`config.mk`:
```
export PLATFORM = asap7
export DESIGN_NAME = fg_trapezoid_gen
export DESIGN_NICKNAME = d
export VERILOG_FILES = /design/src/rtl/fg_pkg.sv /design/src/rtl/fg_sat_step.sv /design/src/rtl/fg_trapezoid_gen.sv
export SDC_FILE = /design/constraint.sdc
export NUM_CORES = 1
export LEC_CHECK = 0
export BUFFER_PORTS_ARGS = -buffer_cell BUFx2_ASAP7_75t_R
export CAP_MARGIN = 20
export CORE_MARGIN = 2
export CORE_UTILIZATION = 52
export CORNER = TC
export CTS_CLUSTER_DIAMETER = 8
export CTS_CLUSTER_SIZE = 40
export DETAILED_ROUTE_END_ITERATION = 8
export PLACE_DENSITY = 0.79
export SLEW_MARGIN = 25
export SYNTH_ARGS = -nofsm -noshare
export SYNTH_HDL_FRONTEND = slang
export SYNTH_SLANG_ARGS = --single-unit
export TNS_END_PERCENT = 1
```
`constraint.sdc`:
```
# times in ps, capacitances in fF
create_clock -name clk_i -period 2240 [get_ports clk_i]
set_input_delay 336 -clock clk_i [delete_from_list [all_inputs] [get_ports clk_i]]
set_output_delay 336 -clock clk_i [all_outputs]
set_load 1 [all_outputs]
```
`src/rtl/fg_pkg.sv`:
```
// Shared definitions for the trapezoid generator: FSM encoding and the
// signed saturation limits of the waveform output.
package fg_pkg;

    localparam int FG_STATE_W = 3;

    typedef enum logic [FG_STATE_W-1:0] {
        ST_IDLE = 3'd0,
        ST_RISE = 3'd1,
        ST_ON   = 3'd2,
        ST_FALL = 3'd3,
        ST_OFF  = 3'd4
    } fg_state_e;

    // Largest and smallest value of a signed (w+1)-bit waveform sample.
    function automatic longint fg_out_max(input int unsigned w);
        return (longint'(1) << w) - 1;
    endfunction

    function automatic longint fg_out_min(input int unsigned w);
        return -(longint'(1) << w);
    endfunction

endpackage

```
`src/rtl/fg_sat_step.sv`:
```
// Signed add of two operands, clamped to [lo_i, hi_i]. The sum is formed one
// bit wider than the operands so it can never wrap before clamping.
module fg_sat_step #(
    parameter int W = 18
) (
    input  logic signed [W-1:0] a_i,
    input  logic signed [W-1:0] b_i,
    input  logic signed [W-1:0] lo_i,
    input  logic signed [W-1:0] hi_i,
    output logic signed [W-1:0] y_o
);

    logic signed [W:0] sum_x;
    logic signed [W:0] lo_x;
    logic signed [W:0] hi_x;

    assign sum_x = (W+1)'(a_i) + (W+1)'(b_i);
    assign lo_x  = (W+1)'(lo_i);
    assign hi_x  = (W+1)'(hi_i);

    always_comb begin
        if (sum_x > hi_x) begin
            y_o = hi_i;
        end else if (sum_x < lo_x) begin
            y_o = lo_i;
        end else begin
            y_o = sum_x[W-1:0];
        end
    end

endmodule

```
`src/rtl/fg_trapezoid_gen.sv`:
```
// Trapezoid waveform generator with shadowed configuration applied at period wrap.
// Define FG_TRAP_OFFSET_EN to add the signed offset input and saturating output adder.
module fg_trapezoid_gen
    import fg_pkg::*;
#(
    parameter int COUNTER_BITWIDTH  = 32,
    parameter int WAVEFORM_BITWIDTH = 16
) (
    input  logic                                 clk_i,
    input  logic                                 rst_i,
    input  logic                                 clk_en_i,
    input  logic                                 en_i,
    input  logic                                 cfg_valid_i,
    output logic                                 cfg_ready_o,
    input  logic [COUNTER_BITWIDTH-1:0]          period_i,
    input  logic [COUNTER_BITWIDTH-1:0]          on_time_i,
    input  logic [WAVEFORM_BITWIDTH-1:0]         k_rise_i,
    input  logic [WAVEFORM_BITWIDTH-1:0]         k_fall_i,
    input  logic [WAVEFORM_BITWIDTH-1:0]         amplitude_i,
    input  logic                                 oneshot_i,
    input  logic                                 invert_i,
`ifdef FG_TRAP_OFFSET_EN
    input  logic signed [WAVEFORM_BITWIDTH:0]    offset_i,
`endif
    output logic signed [WAVEFORM_BITWIDTH:0]    out_o,
    output logic [FG_STATE_W-1:0]                state_o,
    output logic                                 period_start_o,
    output logic                                 busy_o
);

    localparam int C = COUNTER_BITWIDTH;
    localparam int W = WAVEFORM_BITWIDTH;

    logic [C-1:0]      sh_period_q, sh_on_q, act_period_q, act_on_q, cnt_q;
    logic [W-1:0]      sh_krise_q, sh_kfall_q, sh_amp_q;
    logic [W-1:0]      act_krise_q, act_kfall_q, act_amp_q, val_q;
    logic              sh_oneshot_q, sh_invert_q, act_oneshot_q, act_invert_q;
    logic              pending_q, applied_q, pstart_q;
    logic signed [W:0] out_q;
    fg_state_e         state_q;

    logic              accept, apply, wrap, fall_evt, at_amp, at_zero;
    logic [C-1:0]      on_clamped;
    logic signed [W:0] step_a, step_b, step_hi, step_y;
    logic signed [W:0] val_signed, out_d;

    assign accept     = cfg_valid_i && !pending_q;
    assign wrap       = (state_q != ST_IDLE) && (cnt_q == act_period_q - C'(1));
    assign fall_evt   = (cnt_q == act_on_q - C'(1));
    assign apply      = pending_q && ((state_q == ST_IDLE) || (clk_en_i && wrap));
    assign on_clamped = (sh_on_q >= sh_period_q) ? sh_period_q - C'(1) : sh_on_q;

    // One stepper serves both ramps: +k_rise in RISE, -k_fall in FALL, kept in [0, amplitude].
    assign step_a  = $signed({1'b0, val_q});
    assign step_b  = (state_q == ST_FALL) ? -$signed({1'b0, act_kfall_q})
                                          :  $signed({1'b0, act_krise_q});
    assign step_hi = $signed({1'b0, act_amp_q});
    assign at_amp  = (step_y == step_hi);
    assign at_zero = (step_y == '0);

    fg_sat_step #(.W(W+1)) u_val_step (
        .a_i  (step_a),
        .b_i  (step_b),
        .lo_i ('0),
        .hi_i (step_hi),
        .y_o  (step_y)
    );

    assign val_signed = act_invert_q ? -$signed({1'b0, val_q}) : $signed({1'b0, val_q});

`ifdef FG_TRAP_OFFSET_EN
    localparam logic signed [W:0] OUT_MAX = (W+1)'(fg_out_max(W));
    localparam logic signed [W:0] OUT_MIN = (W+1)'(fg_out_min(W));

    logic signed [W:0] sh_offset_q, act_offset_q;

    fg_sat_step #(.W(W+1)) u_out_add (
        .a_i  (val_signed),
        .b_i  (act_offset_q),
        .lo_i (OUT_MIN),
        .hi_i (OUT_MAX),
        .y_o  (out_d)
    );

    always_ff @(posedge clk_i) begin
        if (rst_i) begin
            sh_offset_q  <= '0;
            act_offset_q <= '0;
        end else begin
            if (accept) sh_offset_q  <= offset_i;
            if (apply)  act_offset_q <= sh_offset_q;
        end
    end
`else
    assign out_d = val_signed;
`endif

    always_ff @(posedge clk_i) begin
        if (rst_i) begin
            sh_period_q   <= '0;
            sh_on_q       <= '0;
            sh_krise_q    <= '0;
            sh_kfall_q    <= '0;
            sh_amp_q      <= '0;
            sh_oneshot_q  <= 1'b0;
            sh_invert_q   <= 1'b0;
            act_period_q  <= '0;
            act_on_q      <= '0;
            act_krise_q   <= '0;
            act_kfall_q   <= '0;
            act_amp_q     <= '0;
            act_oneshot_q <= 1'b0;
            act_invert_q  <= 1'b0;
            pending_q     <= 1'b0;
            applied_q     <= 1'b0;
            state_q       <= ST_IDLE;
            cnt_q         <= '0;
            val_q         <= '0;
            out_q         <= '0;
            pstart_q      <= 1'b0;
        end else begin
            out_q    <= out_d;
            pstart_q <= 1'b0;
            if (accept) begin
                sh_period_q  <= period_i;
                sh_on_q      <= on_time_i;
                sh_krise_q   <= k_rise_i;
                sh_kfall_q   <= k_fall_i;
                sh_amp_q     <= amplitude_i;
                sh_oneshot_q <= oneshot_i;
                sh_invert_q  <= invert_i;
                pending_q    <= 1'b1;
            end
            if (clk_en_i) begin
                if (!en_i || act_period_q == '0) begin
                    state_q <= ST_IDLE;
                    cnt_q   <= '0;
                    val_q   <= '0;
                end else begin
                    cnt_q <= (state_q == ST_IDLE || wrap) ? '0 : cnt_q + C'(1);
                    case (state_q)
                        ST_IDLE: begin
                            val_q <= '0;
                            if (applied_q) begin
                                state_q  <= ST_RISE;
                                pstart_q <= 1'b1;
                            end
                        end
                        ST_RISE: begin
                            if (wrap) begin
                                pstart_q <= 1'b1;
                            end else begin
                                val_q <= step_y[W-1:0];
                                if (fall_evt)    state_q <= ST_FALL;
                                else if (at_amp) state_q <= ST_ON;
                            end
                        end
                        ST_ON: begin
                            if (wrap) begin
                                state_q  <= ST_RISE;
                                pstart_q <= 1'b1;
                            end else if (fall_evt) begin
                                state_q <= ST_FALL;
                            end
                        end
                        ST_FALL: begin
                            if (wrap) begin
                                state_q  <= ST_RISE;
                                pstart_q <= 1'b1;
                            end else begin
                                val_q <= step_y[W-1:0];
                                if (at_zero) state_q <= ST_OFF;
                            end
                        end
                        ST_OFF: begin
                            val_q <= '0;
                            if (wrap) begin
                                // A finished oneshot consumes its configuration so it does not relaunch.
                                if (act_oneshot_q) begin
                                    state_q   <= ST_IDLE;
                                    applied_q <= 1'b0;
                                end else begin
                                    state_q  <= ST_RISE;
                                    pstart_q <= 1'b1;
                                end
                            end
                        end
                        default: begin
                            state_q <= ST_IDLE;
                            val_q   <= '0;
                        end
                    endcase
                end
            end
            if (apply) begin
                act_period_q  <= sh_period_q;
                act_on_q      <= on_clamped;
                act_krise_q   <= sh_krise_q;
                act_kfall_q   <= sh_kfall_q;
                act_amp_q     <= sh_amp_q;
                act_oneshot_q <= sh_oneshot_q;
                act_invert_q  <= sh_invert_q;
                pending_q     <= 1'b0;
                applied_q     <= 1'b1;
            end
        end
    end

    assign cfg_ready_o    = !pending_q;
    assign out_o          = out_q;
    assign state_o        = state_q;
    assign period_start_o = pstart_q;
    assign busy_o         = (state_q != ST_IDLE);

endmodule

```
==> parameters.txt, run 1 <==
Parameter                              Value

Global routing
  GRT overflow ... 0
  Via count of the first global-routing pass ... 17,650
  Global-route wire length before repair ... 9.151 mm
  Global-route usage over all layers ... 0.09280
  Maximum number of pins on one net before global-route repair ... 183

Min path
  Worst hold stages ... 1
  Startpoint of the lowest-slack hold path ... act_on_q[10]
  Worst min-delay path class ... register to register
  Capture endpoint of the worst hold path ... act_on_q[10]

Synth
  Total of warnings raised by yosys ... 1
  Cells after synthesis ... 2,205
  Post-synthesis cell area ... 278.9 um^2
  Library cells used by synthesis ... 45
  Sequential fraction of the synthesis area ... 0.3126
  Library cell with the largest summed area after synthesis ... DFFHQNx1_ASAP7_75t_R
  Top cell type's share of synthesized area ... 0.3126
  Largest cells by area after synthesis ... DFFHQNx1_ASAP7_75t_R (31%), OA211x2_ASAP7_75t_R (11%), NAND2x1_ASAP7_75t_R (9.3%)
  Count of state elements after synthesis ... 299
  Synthesized Nets ... 2,325
  Avg Inst Size Synth ... 0.1265 um^2

Worst setup path
  Worst reg-to-reg setup slack ... 1142 ps
  Worst R2R Path Depth ... 22
  Cells traversed along the worst timing path ... NOR2x2 -> NAND2x1 -> AOI221x1 -> XNOR2x2 -> AND5x1 -> AOI211x1 -> OA21x2 -> OAI21x1 -> MAJx2 -> FAx1 -> INVx1 -> AND3x1 -> OA211x2 -> AO21x1 -> OA21x2 -> AO221x1 -> OAI21x1 -> BUFx6f -> AOI21x1 -> OR5x1 -> NAND2x1 -> AOI221x1
  Data arrival, critical path ... 1180 ps
  Worst reg2reg path startpoint ... state_o[0]
  Critical-path top delay cell ... NAND2x1_ASAP7_75t_R
  R2R Path End ... state_o[1]
  Data required time at the worst endpoint ... 2321 ps
  Kind of critical path ... register to register
  CP startpoint kind ... register
  Kind of end point of the critical path ... register
  Maximum fanout along the worst path ... 24
  Largest stage delay on the critical path ... 113 ps

Flow run
  Number of max-capacitance violations reported ... 0

Power
  Leakage component of the power ... 262.1 nW
  Ratio of total power to cell area ... 1933 nW/um^2
  Maximum vdd drop ... 729.0 uV

Final layout
  Fillers ... 2,555
  Fraction of final layout cells with drive strength greater than 1 ... 0.3863
  Area growth syn-to-layout ... 6.706%
  Area of the multi-input gates ... 169.8 um^2
  NumNets Final ... 2,344
  Count of antenna diodes in the layout ... 0
  Register cell area after layout ... 87.19 um^2

Clocking
  CTS resizes ... 0
  TritonCTS buffer count ... 25
  Clock transition at the registers of the reported paths ... 16 ps
  Total clock sinks ... 299
  Buffer levels on the longest clock path ... 3
  CTS H-tree depth ... 1
  Cts hold-fix bufs ... 0
  Root buffer cell ... BUFx8_ASAP7_75t_R
  Insertion delay to the later sink of the worst-skew pair ... 96 ps
  Postcts setup bufs ... 0
  TritonCTS clock tree ... built

STA
  Relative max-transition margin ... 0.2957
  Highest achievable clock rate ... 910.7 MHz
  Sum of negative setup slack ... 0 ps
  Clock Skew ... 10.82 ps
  Final number of hold-violating endpoints ... 0
  Final worst slack ... 1142 ps
  Unrepaired setup endpoints after global routing ... false
  Final worst-path cycle share ... 0.4902
  Fin crit period ... 1098 ps
  Actual slew at the worst max-slew pin ... 225.4 ps
  Setup violations, final ... 0
  Total count of max-transition violations in the final report ... 0

Routing
  Final routed wire length divided by cell count ... 2.473 um
  Total routed wirelength ... 5.966 mm
  Vias after detailed routing ... 20,040
  Vias per std cell ... 8.307
  Number of iterations in the first detailed-routing pass ... 7
  Count of antenna-violating nets left after detailed routing ... 0
  # DRC ... 0
  Iteration-0 DRC count of the detailed router ... 689

Floorplan
  Starting utilization of the core area ... 0.5271
  Core area ... 529.2 um^2
  I/O Pins ... 142
  Area enclosed by the die boundary ... 737.7 um^2
  Die boundary width ... 27.16 um
  Number of rows created at floorplan ... 85
  Y dimension of the die ... 27.16 um

Outcome
  Status ... complete, no violations

Place
  Post-detailed-placement half-perimeter wirelength ... 4.423 mm
  RD Place Congestion ... 0.6202
  Placement Setup Slack ... 1172 ps
  Port-buffer cells ... 141
-- kinds of logic (layout without fill, tap and decap cells) --
logic type,after synthesis,count (layout),synth area share
adders and majority gates,22,22,0.01061
DFF,299,299,0.3126
buffers and inverters,375,412,0.07866
AOI/OAI and AO/OA,590,590,0.2499
and+or+nand+nor,739,739,0.2448
xor gates and xnor gates,180,180,0.1035
-- state kept, by name (all words and copies together) (netlist names) --
| signal | count |
|---|---|
| sh_invert_q | 1 |
| pending_q | 1 |
| cnt_q | 32 |
| sh_amp_q | 16 |
| period_start_o | 1 |
| act_period_q | 32 |
| sh_krise_q | 16 |
| state_o | 3 |
| out_o | 17 |
| sh_on_q | 32 |
| val_q | 16 |
| act_kfall_q | 16 |
| sh_oneshot_q | 1 |
| act_oneshot_q | 1 |
| sh_kfall_q | 16 |
| act_on_q | 32 |
| applied_q | 1 |
| act_amp_q | 16 |
| sh_period_q | 32 |
| act_krise_q | 16 |
| act_invert_q | 1 |
-- worst max path at each step --
| stage | startpoint | endpoint | depth (start not counted) |
|---|---|---|---|
| after floorplan | act_kfall_q[0] | val_q[9] | 24 |
| after global placement | state_o[0] | state_o[0] | 21 |
| after detailed placement | state_o[0] | state_o[0] | 22 |
| after CTS | state_o[0] | state_o[1] | 22 |
| after global routing | state_o[0] | state_o[1] | 22 |
| final | state_o[0] | state_o[1] | 22 |
-- critical path: cells and delay by family (launching register included) --
family,cells,cell delay (ps)
compound gates,11,389
simple gates,6,321
fa+ha+maj,2,125
flops,1,113
buf+inv,2,66
xor+xnor,1,54
-- power breakdown --
group          internal [W]  switching, W  leakage (nW)
registers          0.000181     0.0000237          67.0
clock network     0.0000927     0.0000760          17.7
logic              0.000107     0.0000941           177
-- routing by layer --
layer | wire length, um | global-route usage | vias to the layer above
M1 | - | - | 7747
M5 | 137 | 0.01639 | 0
M6 | 0 | 0 | 0
M4 | 632 | 0.02486 | 134
M3 | 2815 | 0.1818 | 1235
M7 | 0 | 0 | -
M2 | 2380 | 0.2275 | 10920
-- cell type report --
type	count	share of cell area
Inverter	206	0.03042
Sequential cell	299	0.2929
Clock buffer	30	0.03017
Clock inverter	15	0.01357
Timing Repair Buffer	161	0.04570
Multi-Input combinational cell	1531	0.5706
Tap cell	170	0.01665
-- synth_stat cells, drive strengths merged --
library cell	instances
AND5	39
NAND3	8
OA31	6
DFFHQN	299
OA222	2
AOI21	23
AND4	41
AO222	3
INV	206
NOR2	33
MAJ	21
BUF	169
OAI22	2
AOI22	6
OAI21	73
OA21	41
AOI211	20
XNOR2	116
AOI221	6
XOR2	64
NOR3	5
OR3	53
AO211	4
AND2	91
NAND2	295
OA22	7
AO221	14
OA211	267
AO21	97
AO22	8
OR4	17
AND3	121
OR2	27
AO33	2
AO32	7
AO31	2
OR5	9
FA	1
-- metrics by stage --
| step | instances | power (W) | hold slack [ps] | utilization | cell area (um^2) |
|---|---|---|---|---|---|
| 2_1_floorplan | 2205 | 0.0003880 | 63.84 | - | 278.9 |
| 3_3_place_gp | 2358 | 0.0004027 | 67.01 | 0.5337 | 282.4 |
| 3_5_place_dp | 2362 | 0.0004083 | 67.58 | 0.5348 | 283.0 |
| 4_1_cts | 2407 | 0.0005740 | 68.42 | 0.5594 | 296.0 |
| 5_1_grt | 2412 | 0.0005905 | 69.61 | 0.5625 | 297.7 |
| 6_report | 2412 | 0.0005754 | 67.76 | 0.5625 | 297.7 |
-- cells in the final DEF, fill, tap and decap left out, types with 9 or more instances in the layout --
cell type and count:
OR2x2_ASAP7_75t_R 27, AOI21x1_ASAP7_75t_R 23, NOR2x1_ASAP7_75t_R 32, AO21x1_ASAP7_75t_R 97
AND3x1_ASAP7_75t_R 120, AO221x1_ASAP7_75t_R 13, MAJx2_ASAP7_75t_R 21, NAND2x1_ASAP7_75t_R 295
INVx1_ASAP7_75t_R 205, OR5x1_ASAP7_75t_R 9, AOI211x1_ASAP7_75t_R 20, OR3x1_ASAP7_75t_R 53
BUFx2_ASAP7_75t_R 141, OAI21x1_ASAP7_75t_R 73, DFFHQNx1_ASAP7_75t_R 299, AND4x1_ASAP7_75t_R 40
OR4x1_ASAP7_75t_R 17, OA211x2_ASAP7_75t_R 267, AND2x2_ASAP7_75t_R 91, BUFx6f_ASAP7_75t_R 9
AND5x1_ASAP7_75t_R 37, BUFx16f_ASAP7_75t_R 22, XOR2x2_ASAP7_75t_R 64, OA21x2_ASAP7_75t_R 41
XNOR2x2_ASAP7_75t_R 116
Note: power is estimated with default switching activity, not from simulation.
==> inputs of run 2 (changes only) <==
Clock period 2240 ps to 1140 ps, I/O delays scaled along.
==> run 2 against run 1 <==
  * Design area is 0.10% lower
  * Sequential share of layout area hardly changed
  * Combinational power is 94% higher
  * Die area is the same
  * Critical path depth stayed put
  * Critical path type unchanged
  * Largest cell class unchanged
==> parameters.txt, run 2 (synthesis results as in run 1) <==
Parameter                              Value

Outcome
  Status ... complete, no violations (unchanged)

Final layout
  Fraction of final layout cells with drive strength greater than 1 ... 0.3868 (was 0.3863)
  Cell area after layout ... 297.3 um^2 (was 297.7 um^2)
  Most common cell after layout, fill and taps aside ... DFFHQNx1_ASAP7_75t_R (unchanged)
  Area growth syn-to-layout ... 6.596% (was 6.706%)
  Count of antenna diodes in the layout ... 0 (unchanged)
  NumNets Final ... 2,346 (was 2,344)
  Most frequent cells in the layout ... DFFHQNx1_ASAP7_75t_R (299), NAND2x1_ASAP7_75t_R (295), OA211x2_ASAP7_75t_R (267) (unchanged)

Clocking
  Root buffer cell ... BUFx8_ASAP7_75t_R (unchanged)
  Total clock sinks ... 299 (unchanged)
  Insertion delay to the later sink of the worst-skew pair ... 98 ps (was 96 ps)
  TritonCTS buffer count ... 25 (unchanged)
  Cts hold-fix bufs ... 0 (unchanged)
  Buffer levels on the longest clock path ... 3 (unchanged)
  Postcts setup bufs ... 0 (unchanged)
  Clock transition at the registers of the reported paths ... 20 ps (was 16 ps)
  CTS H-tree depth ... 1 (unchanged)
  CTS resizes ... 0 (unchanged)
  TritonCTS clock tree ... built (unchanged)

Worst setup path
  Maximum fanout along the worst path ... 21 (was 24)
  Data arrival, critical path ... 1123 ps (was 1180 ps)
  Kind of critical path ... register to register (unchanged)
  Worst reg-to-reg setup slack ... 92 ps (was 1142 ps)
  Kind of end point of the critical path ... register (unchanged)
  Data required time at the worst endpoint ... 1215 ps (was 2321 ps)
  CP startpoint kind ... register (unchanged)

STA
  Setup violations, final ... 0 (unchanged)
  Final number of hold-violating endpoints ... 0 (unchanged)
  Actual slew at the worst max-slew pin ... 197.6 ps (was 225.4 ps)
  Final worst-path cycle share ... 0.9191 (was 0.4902)
  Fin crit period ... 1048 ps (was 1098 ps)
  Clock Skew ... 12.57 ps (was 10.82 ps)
  Total count of max-transition violations in the final report ... 0 (unchanged)
  Unrepaired setup endpoints after global routing ... false (unchanged)
  Highest achievable clock rate ... 954.4 MHz (was 910.7 MHz)
  Sum of negative setup slack ... 0 ps (unchanged)
  Relative max-transition margin ... 0.3824 (was 0.2957)

Global routing
  Global-route usage over all layers ... 0.09284 (was 0.09280)
  GRT overflow ... 0 (unchanged)
  Via count of the first global-routing pass ... 17,770 (was 17,650)
  Maximum number of pins on one net before global-route repair ... 197 (was 183)
  Global-route wire length before repair ... 9.186 mm (was 9.151 mm)

Routing
  Iteration-0 DRC count of the detailed router ... 678 (was 689)
  Count of antenna-violating nets left after detailed routing ... 0 (unchanged)
  Number of iterations in the first detailed-routing pass ... 4 (was 7)
  Final routed wire length divided by cell count ... 2.449 um (was 2.473 um)
  Vias after detailed routing ... 19,890 (was 20,040)
  Total routed wirelength ... 5.913 mm (was 5.966 mm)
  # DRC ... 0 (unchanged)
  Vias per std cell ... 8.241 (was 8.307)

Power
  Maximum vdd drop ... 1290 uV (was 729.0 uV)
  Leakage component of the power ... 261.4 nW (was 262.1 nW)
  Ratio of total power to cell area ... 3716 nW/um^2 (was 1933 nW/um^2)

Floorplan
  Die boundary width ... 27.16 um (unchanged)
  Core area ... 529.2 um^2 (unchanged)
  Number of rows created at floorplan ... 85 (unchanged)
  I/O Pins ... 142 (unchanged)
  Starting utilization of the core area ... 0.5271 (unchanged)
  Area enclosed by the die boundary ... 737.7 um^2 (unchanged)
  Y dimension of the die ... 27.16 um (unchanged)

Place
  RD Place Congestion ... 0.6167 (was 0.6202)
  Post-detailed-placement half-perimeter wirelength ... 4.401 mm (was 4.423 mm)
  Port-buffer cells ... 141 (unchanged)
  Instance area at placement ... 283.0 um^2 (unchanged)

Min path
  Worst min-delay path class ... register to register (unchanged)

Flow run
  Number of max-capacitance violations reported ... 0 (unchanged)
-- run 2: area by class of cell --
class                      instances  area (um^2)
tap                              170        4.957
sequential                       299        87.19
clock inverter                    14        4.053
multi-input combinational       1531        169.8
clock buffer                      31        8.194
timing repair buffer             163        14.07
inverter                         206        9.054
fill                            2589        231.8
-- run 2: final timing paths --
| check | startpoint | to | cells past startpoint |
|---|---|---|---|
| setup reg to reg | state_o[0] | val_q[5] | 22 |
| hold / removal | act_on_q[8] | act_on_q[8] | 1 |
| setup / recovery | state_o[0] | val_q[5] | 22 |
| hold reg to reg | act_on_q[8] | act_on_q[8] | 1 |
-- run 2: layer usage --
metal / global-route usage / routed length (um) / vias up
M1: - / - / 7751
M2: 0.2278 / 2407 / 10870
M3: 0.1813 / 2779 / 1118
M4: 0.02466 / 577 / 153
M5: 0.01704 / 148 / 2
M6: 0 / 0 / 0
M7: 0 / 0 / -
-- run 2: critical path: stages (launching register included) --
cell and delay (ps):
DFFHQNx1_ASAP7_75t_R 110, NOR2x2_ASAP7_75t_R 70, NAND2x1_ASAP7_75t_R 68, AOI221x1_ASAP7_75t_R 50, XNOR2x2_ASAP7_75t_R 52, AND5x1_ASAP7_75t_R 42, AOI211x1_ASAP7_75t_R 35, OA21x2_ASAP7_75t_R 43
OAI21x1_ASAP7_75t_R 33, MAJx2_ASAP7_75t_R 34, FAx1_ASAP7_75t_R 94, INVx1_ASAP7_75t_R 27, AND3x1_ASAP7_75t_R 22, OA211x2_ASAP7_75t_R 36, AO21x1_ASAP7_75t_R 23, OA21x2_ASAP7_75t_R 23
AO221x1_ASAP7_75t_R 47, OAI21x1_ASAP7_75t_R 56, BUFx3_ASAP7_75t_R 57, AND3x1_ASAP7_75t_R 31, AO21x1_ASAP7_75t_R 17, AO21x1_ASAP7_75t_R 18, AND3x1_ASAP7_75t_R 25
-- run 2: report_power, final --
group | internal, W | total (W) | leakage, nW | switching, W
clock | 0.000164 | 0.000309 | 16.0 | 0.000146
sequential | 0.000356 | 0.000403 | 67.0 | 0.0000465
combinational | 0.000208 | 0.000392 | 178 | 0.000184
-- run 2: stage by stage --
| step | util | hold WS, ps | setup slack (ps) | std cells | total power (W) |
|---|---|---|---|---|---|
| finish | 0.5619 | 68.28 | 92.23 | 2414 | 0.001105 |
| global route | 0.5619 | 71.16 | 61.51 | 2414 | 0.001135 |
| CTS | 0.5580 | 68.90 | 107.9 | 2407 | 0.001101 |
| detailed placement | 0.5348 | 68.07 | 110.3 | 2362 | 0.0007978 |
| global placement | 0.5343 | 66.92 | 141.0 | 2360 | 0.0007915 |
| floorplan | - | 63.84 | 297.9 | 2205 | 0.0007621 |
==> inputs of run 3 (changes only) <==
--- a/config.mk
+++ b/config.mk
@@ -16,2 +16,3 @@
 export PLACE_DENSITY = 0.79
+export RECOVER_POWER = 50
 export SLEW_MARGIN = 25
--- a/constraint.sdc
+++ b/constraint.sdc
@@ -4,2 +4,2 @@
 set_output_delay 171 -clock clk_i [all_outputs]
-set_load 1 [all_outputs]
+set_load 10 [all_outputs]
==> run 3 against run 2 <==
  * The run now ends with slew limit unresolved
  * Setup slack got worse by 2.0 ps
  * Via count grew 0.19%
  * Register-to-register slack worse by 2 ps
  * Flip-flop and latch count stayed put
  * Wire length grew 0.22%
  * Critical path depth unchanged
  * Largest power group unchanged
==> parameters.txt, run 3 (synthesis results as in run 1) <==
Parameter                              Value

Place
  RD Place Congestion ... 0.6167 (unchanged)
  Count of placed standard cells including taps ... 2,362 (unchanged)
  Post-detailed-placement half-perimeter wirelength ... 4.401 mm (unchanged)
  Instance area at placement ... 283.0 um^2 (unchanged)
  Port-buffer cells ... 141 (unchanged)

Worst setup path
  Kind of end point of the critical path ... register (unchanged)
  Largest stage delay on the critical path ... 110 ps (about the same)
  Maximum fanout along the worst path ... 21 (unchanged)
  CP startpoint kind ... register (unchanged)
  Data required time at the worst endpoint ... 1215 ps (about the same)
  Buf+Inv Stages, Crit Path ... 2 (unchanged)
  Cells traversed along the worst timing path ... NOR2x2 -> NAND2x1 -> AOI221x1 -> XNOR2x2 -> AND5x1 -> AOI211x1 -> OA21x2 -> OAI21x1 -> MAJx2 -> FAx1 -> INVx1 -> AND3x1 -> OA211x2 -> AO21x1 -> OA21x2 -> AO221x1 -> OAI21x1 -> BUFx3 -> AND3x1 -> AO21x1 -> AO21x1 -> AND3x1 (unchanged)
  Data arrival, critical path ... 1125 ps (was 1123 ps)
  Kind of critical path ... register to register (unchanged)
  Critical-path top delay cell ... DFFHQNx1_ASAP7_75t_R (unchanged)
  Crit path max-delay family ... compound AO/OA/AOI/OAI gates (unchanged)

Power
  Leakage component of the power ... 259.9 nW (was 261.4 nW)
  Maximum vdd drop ... 1292 uV (was 1290 uV)
  Ratio of total power to cell area ... 3751 nW/um^2 (was 3716 nW/um^2)
  Post-route total power ... 0.001112 W (was 0.001105 W)

STA
  Setup violations, final ... 0 (unchanged)
  Highest achievable clock rate ... 952.6 MHz (was 954.4 MHz)
  Clock Skew ... 12.15 ps (was 12.57 ps)
  Actual slew at the worst max-slew pin ... 323.4 ps (was 197.6 ps)
  Final worst-path cycle share ... 0.9209 (was 0.9191)
  Unrepaired setup endpoints after global routing ... false (unchanged)
  Total count of max-transition violations in the final report ... 49 (was 0)
  Sum of negative setup slack ... 0 ps (unchanged)
  Relative max-transition margin ... -0.01063 (was 0.3824)
  Fin crit period ... 1050 ps (was 1048 ps)
  Final number of hold-violating endpoints ... 0 (unchanged)

Final layout
  Count of antenna diodes in the layout ... 0 (unchanged)
  Final core utilization ... 0.5603 (was 0.5619)
  Fillers ... 2,595 (was 2,589)
  Most common cell after layout, fill and taps aside ... DFFHQNx1_ASAP7_75t_R (unchanged)
  Fraction of final layout cells with drive strength greater than 1 ... 0.3864 (was 0.3868)
  Area growth syn-to-layout ... 6.293% (was 6.596%)
  Post-route non-filler standard cell count ... 2,414 (unchanged)
  Most frequent cells in the layout ... DFFHQNx1_ASAP7_75t_R (299), NAND2x1_ASAP7_75t_R (295), OA211x2_ASAP7_75t_R (267) (unchanged)
  NumNets Final ... 2,346 (unchanged)
  Cell area after layout ... 296.5 um^2 (was 297.3 um^2)

Clocking
  TritonCTS clock tree ... built (unchanged)
  CTS H-tree depth ... 1 (unchanged)
  Clock transition at the registers of the reported paths ... 20 ps (about the same)
  Insertion delay to the later sink of the worst-skew pair ... 97 ps (was 98 ps)
  Root buffer cell ... BUFx8_ASAP7_75t_R (unchanged)
  Cts hold-fix bufs ... 0 (unchanged)
  Total clock sinks ... 299 (unchanged)
  Buffer levels on the longest clock path ... 3 (unchanged)
  TritonCTS buffer count ... 25 (unchanged)
  CTS resizes ... 0 (unchanged)
  Postcts setup bufs ... 0 (unchanged)

Global routing
  GRT overflow ... 0 (unchanged)
  Via count of the first global-routing pass ... 17,770 (unchanged)
  Global-route usage over all layers ... 0.09284 (unchanged)
  Global-route wire length before repair ... 9.186 mm (unchanged)
  Maximum number of pins on one net before global-route repair ... 197 (unchanged)

Routing
  Count of antenna-violating nets left after detailed routing ... 0 (unchanged)
  Total routed wirelength ... 5.926 mm (was 5.913 mm)
  Iteration-0 DRC count of the detailed router ... 709 (was 678)
  Vias per std cell ... 8.257 (was 8.241)
  # DRC ... 0 (unchanged)
  Number of iterations in the first detailed-routing pass ... 4 (unchanged)
  Final routed wire length divided by cell count ... 2.455 um (was 2.449 um)
  Vias after detailed routing ... 19,930 (was 19,890)

Floorplan
  Area enclosed by the die boundary ... 737.7 um^2 (unchanged)
  Starting utilization of the core area ... 0.5271 (unchanged)
  Number of rows created at floorplan ... 85 (unchanged)
  Core area ... 529.2 um^2 (unchanged)
  I/O Pins ... 142 (unchanged)
  Die boundary width ... 27.16 um (unchanged)
  Y dimension of the die ... 27.16 um (unchanged)

Flow run
  Number of max-capacitance violations reported ... 0 (unchanged)

Outcome
  Status ... complete, but fails checks (was complete, no violations)
  Violated checks ... slew limit

Min path
  Worst min-delay path class ... register to register (unchanged)
## run 3: cell types whose count changed in the layout (fill, tap and decap cells not counted)
| cell | delta |
|---|---|
| BUFx2_ASAP7_75t_R | +3 |
| BUFx24_ASAP7_75t_R | -2 |
| BUFx6f_ASAP7_75t_R | -1 |
| INVx1_ASAP7_75t_R | +1 |
| INVx4_ASAP7_75t_R | -1 |
## run 3: layer usage
layer	routed length (um)	vias to the layer above	GRT usage
M7	0	-	0
M6	0	0	0
M5	151	2	0.01704
M4	567	154	0.02466
M3	2790	1140	0.1813
M2	2417	10890	0.2278
M1	-	7751	-
## run 3: final timing paths
kind / startpoint / endpoint / slack [ps] / depth (start not counted)
hold reg to reg: act_on_q[8] / act_on_q[8] / 68 / 1
hold / removal: act_on_q[8] / act_on_q[8] / 68 / 1
setup reg to reg: state_o[0] / val_q[5] / 90 / 22
setup / recovery: state_o[0] / val_q[5] / 90 / 22
## run 3: area by class of cell
cell class | count | area, um^2 | share of cell area
repair buffers | 163 | 13.27 | 0.04475
clock inverters | 14 | 4.053 | 0.01367
flip-flops and latches | 299 | 87.19 | 0.2941
multi-input cells | 1531 | 169.8 | 0.5728
inverters | 206 | 9.010 | 0.03039
well taps | 170 | 4.957 | 0.01672
clock buffers | 31 | 8.194 | 0.02764
## run 3: power breakdown
part	switching [W]	total, W	leakage [nW]	internal (W)
registers	0.0000466	0.000403	67.0	0.000356
logic	0.000192	0.000400	177	0.000208
clock network	0.000146	0.000309	16.0	0.000164
total	0.000384	0.00111	260	0.000728
## run 3: per-stage QoR
| stage | hold WS [ps] | worst slack, ps |
|---|---|---|
| finish | 68.28 | 90.23 |
| global route | 71.16 | 61.05 |
| CTS | 68.90 | 107.9 |
| detailed placement | 68.07 | 110.3 |
| global placement | 66.92 | 141.0 |
| floorplan | 63.84 | 297.9 |
